==> src/rtl/mem_port_arbiter.sv <==
// Two-requester round-robin front end for a single-port byte-readable word memory.
// One access in flight: address/strobe phase, read-latency wait, read-data capture, ack.
module mem_port_arbiter #(
    parameter int RD_LAT = 1
) (
    input  logic       clk,
    input  logic       rst_n,
    input  logic       req0,
    input  logic       we0,
    input  logic [5:0] addr0,
    input  logic [1:0] bsel0,
    input  logic       req1,
    input  logic       we1,
    input  logic [5:0] addr1,
    input  logic [1:0] bsel1,
    output logic       ack0,
    output logic       ack1,
    output logic [7:0] rdata,
    output logic       busy,
    output logic [5:0] mem_arr,
    output logic [1:0] mem_sw,
    output logic       mem_write,
    input  logic [7:0] mem_led
);

    typedef enum logic [1:0] {IDLE, ACCESS, WAIT, DONE} state_e;

    state_e      state_q, state_d;
    logic        gnt_q, gnt_d;
    logic        last_gnt_q, last_gnt_d;
    logic        we_q, we_d;
    logic [5:0]  addr_q, addr_d;
    logic [1:0]  bsel_q, bsel_d;
    logic [2:0]  cnt_q, cnt_d;
    logic [7:0]  rdata_q, rdata_d;
    logic        pick;

    always_ff @(posedge clk or negedge rst_n) begin
        if (!rst_n) begin
            state_q    <= IDLE;
            gnt_q      <= 1'b0;
            last_gnt_q <= 1'b1;
            we_q       <= 1'b0;
            addr_q     <= '0;
            bsel_q     <= '0;
            cnt_q      <= '0;
            rdata_q    <= '0;
        end else begin
            state_q    <= state_d;
            gnt_q      <= gnt_d;
            last_gnt_q <= last_gnt_d;
            we_q       <= we_d;
            addr_q     <= addr_d;
            bsel_q     <= bsel_d;
            cnt_q      <= cnt_d;
            rdata_q    <= rdata_d;
        end
    end

    always_comb begin
        state_d    = state_q;
        gnt_d      = gnt_q;
        last_gnt_d = last_gnt_q;
        we_d       = we_q;
        addr_d     = addr_q;
        bsel_d     = bsel_q;
        cnt_d      = cnt_q;
        rdata_d    = rdata_q;
        // On a tie the requester that did not win last time gets the port.
        pick       = (req0 && req1) ? ~last_gnt_q : req1;
        case (state_q)
            IDLE: begin
                if (req0 || req1) begin
                    gnt_d      = pick;
                    last_gnt_d = pick;
                    we_d       = pick ? we1   : we0;
                    addr_d     = pick ? addr1 : addr0;
                    bsel_d     = pick ? bsel1 : bsel0;
                    state_d    = ACCESS;
                end
            end
            ACCESS: begin
                if (we_q) begin
                    state_d = DONE;
                end else begin
                    cnt_d   = 3'(RD_LAT);
                    state_d = WAIT;
                end
            end
            WAIT: begin
                cnt_d = cnt_q - 3'd1;
                if (cnt_q == 3'd1) begin
                    rdata_d = mem_led;
                    state_d = DONE;
                end
            end
            DONE: state_d = IDLE;
            default: state_d = IDLE;
        endcase
    end

    // Strobe is decoded from state so an async reset removes it in the same cycle.
    assign mem_write = (state_q == ACCESS) && we_q;
    assign ack0      = (state_q == DONE) && !gnt_q;
    assign ack1      = (state_q == DONE) && gnt_q;
    assign busy      = (state_q != IDLE);
    assign mem_arr   = addr_q;
    assign mem_sw    = bsel_q;
    assign rdata     = rdata_q;

endmodule

==> config.mk <==
export PLATFORM = ihp-sg13g2
export DESIGN_NAME = mem_port_arbiter
export DESIGN_NICKNAME = d
export VERILOG_FILES = /design/src/rtl/mem_port_arbiter.sv
export SDC_FILE = /design/constraint.sdc
export NUM_CORES = 1
export LEC_CHECK = 0
export ABC_CLOCK_PERIOD_IN_PS = 800
export BUFFER_PORTS_ARGS = -buffer_cell sg13g2_buf_2
export CORE_MARGIN = 22
export CORE_UTILIZATION = 45
export DETAILED_ROUTE_END_ITERATION = 16
export PLACE_DENSITY = 0.77
export SETUP_SLACK_MARGIN = 0.4
export SYNTH_ARGS = -nofsm -noshare
export SYNTH_HDL_FRONTEND = slang
export SYNTH_SLANG_ARGS = --single-unit
==> constraint.sdc <==
create_clock -name clk -period 0.8 [get_ports clk]
set_input_delay 0.16 -clock clk [delete_from_list [all_inputs] [get_ports clk]]
set_output_delay 0.16 -clock clk [all_outputs]
set_load 0.05 [all_outputs]
==> summary.txt <==
final hold vios -> 0
XOR/XNOR Fraction of Synth Area -> 0.660%
compound-cell area share of the yosys netlist -> 17.2%
grt total ovfl -> 0
register area -> 1210 um^2
most common flop cell mapped by yosys -> dfrbpq_1
top cells by area, synth -> dfrbpq_1, mux2_1, a221oi_1
Least-Margin Pin Slew -> 160 ps
fin crit share -> 113%
Fmax -> 1.10 GHz
Syn Nets -> 150
vias in the first global route -> 1287
Most common cell on crit path -> buf_8
CP Class -> reg2out
Mapped Cells -> 120
max-fanout violation count -> 0
Metal2 layer usage reported by global route -> 16.7%
Synth Warn # -> 1
cell area after synthesis -> 2200 um^2
largest family of logic cells by synthesized area -> compound AO/OA/AOI/OAI gates
WL/cell -> 25.2 um
crit path time final -> 907 ps
Worst path top cell family by delay -> buffers and inverters
top-count cell post-synth -> dfrbpq_1
die area -> 13000 um^2
n_diodes -> 0
Metal3 Use GR -> 8.66%
GRT Total Usage -> 6.07%
pwr dens -> 1990 nW/um^2
Min-Delay Path Class -> in2reg
Worst Setup End Kind -> output pin
Routed Antenna Nets -> 0
number of remaining DRC errors -> 0
setup slack at placement -> -11.4 ps
row count -> 18
Core Area -> 4740 um^2
worst path arrival time -> 750 ps
Worst Skew -> 3.30 ps
global routing usage on Metal4 -> 0%
Vias/cell -> 5.63
Root Buffer -> buf_4
FF+latch count, synth -> 24
mux contribution to synthesized area -> 7.42%
Worst-Skew Late Latency -> 190 ps
first-pass GRT wire length -> 8270 um
status -> complete, but fails checks
Max VDD drop -> 16.2 mV
RSZ-0062 raised after global routing -> yes
CTS clk-pin slew, worst paths -> 50 ps
failing checks -> setup timing
Initial Util -> 46.5%
router iterations before antenna repair -> 4
worst endpoint required time -> 640 ps
Detailed Place HPWL -> 4000 um
MaxCap Viol Count -> 0
library cells used by synthesis -> 22
CP peak stage delay -> 220 ps
most frequent cells after synthesis -> dfrbpq_1, inv_1, o21ai_1, a22oi_1
tap cells -> 0
worst rel slew slack -> 93.6%
# IOs -> 50
Via Count -> 1255
CTS Buffer Depth -> 2
Hold-fix buffers, CTS -> 0
nets -> 253
Multi-input gate area -> 891 um^2
Avg Cell Area, Syn -> 18.3 um^2
drt total wl -> 5630 um
Placer Congestion -> 0.553
placed cell area -> 2840 um^2
Slew Limit Fails -> 0
endpoints failing setup -> 24
CP Max Fanout -> 6
ratio of cells with drive above 1 in the final layout -> 47.1%
fill count -> 187
worst path cell trace -> buf_8 > inv_8 > nor3_2 > buf_8
die width -> 114 um
Final WS setup -> -107 ps
Final TNS setup -> -1860 ps
Finished Cell Area -> 3620 um^2
initial antenna violation count -> 0
CTS tree -> done
clock sink count -> 24
Most Crowded Layer GR -> Metal2
CP Launch Type -> flop
initial DRC count -> 108
post-synth top area cell -> dfrbpq_1
port bufs -> 49
TritonCTS buffer count -> 5
post-synthesis simple-gate area fraction -> 12.4%
area grow syn2layout -> 64.6%
slowest library cell on the worst path -> dfrbpq_2
register area share after synthesis -> 53.4%
die height -> 114 um
CP bufs+invs -> 3
H-tree depth -> 2
Yosys top cell area share -> 53.4%
largest net degree at the start of global routing -> 9
final core utilization -> 76.5%
LEAKAGE -> 0.109 uW
==> kinds of logic after synthesis <==
family / Yosys count
AND/OR/NAND/NOR: 30
multiplexers: 9
XOR/XNOR: 1
buffers and inverters: 22
flip-flops: 24
AO/OA/AOI/OAI: 34
==> area by class of cell <==
class | instances | share of cell area (%)
multi-input cells | 74 | 24.6
repair buffers | 103 | 36.7
clock buffers | 7 | 2.40
flip-flops and latches | 24 | 33.5
inverters | 15 | 2.81
==> flip-flops by register name (all words and copies together) (netlist names) <==
name / cells
mem_sw: 2
gnt_q: 1
cnt_q: 3
we_q: 1
mem_arr: 6
state_q: 2
last_gnt_q: 1
rdata: 8
==> worst paths after layout <==
check                                        from                endpoint  slack (ps)  cells after the start
setup / recovery           state_q[1]$_DFFE_PN0P_                    ack0        -110                      4
hold / removal                           addr0[5]  mem_arr[5]$_DFFE_PN0P_         150                      3
setup reg to reg           state_q[0]$_DFFE_PN0P_       gnt_q$_DFFE_PN0P_        -100                      5
hold reg to reg            last_gnt_q$_DFFE_PN1P_  last_gnt_q$_DFFE_PN1P_         330                      2
max in group asynchronous                   rst_n  state_q[0]$_DFFE_PN0P_         430                      2
min in group asynchronous                   rst_n  mem_arr[3]$_DFFE_PN0P_         200                      1
==> placed cells by master, fill, tap and decap left out, types with 4 or more instances in the layout <==
cell type and count:
a221oi_1 9, a22oi_1 10, and2_1 9, buf_1 38
buf_2 33, buf_4 11, buf_8 27, dfrbpq_1 4
dfrbpq_2 20, inv_1 12, mux2_1 9, nor3_2 5
o21ai_1 12
==> metrics by stage <==
stage | power, uW | cells | hold slack (ps)
final | 7210 | 223 | 146
after floorplan | 4500 | 120 | 257
after detailed placement | 5200 | 187 | 294
after CTS | 6780 | 214 | 140
after global placement | 5140 | 187 | 293
after global routing | 7520 | 223 | 135
==> report_power, final <==
part	switching, uW	internal [uW]
clock	251	258
sequential	296	2530
combinational	1800	2080
total	2340	4870
==> routing by layer <==
layer	wire, um	vias to the layer above	part of all wire [%]
Metal4	104	0	1.8
Metal5	0	-	0
Metal1	-	652	-
Metal2	3170	569	56
Metal3	2360	34	42
==> worst reg2reg max path, delay by kind of cell (launching register included) <==
kind                   cells  stage delay (ps)
AO/OA/AOI/OAI              1              100
buffers and inverters      2              190
flip-flops                 1              210
AND/OR/NAND/NOR            2              290
==> what timing repair did <==
action | in CTS | in global routing
setup buffers | 20 | 9
pin swaps | 15 | 4
resized for setup | 54 | 13
cloned | 0 | 0
endpoints found under the setup margin | 44 | 52
Power figures use the tool's default switching activity.
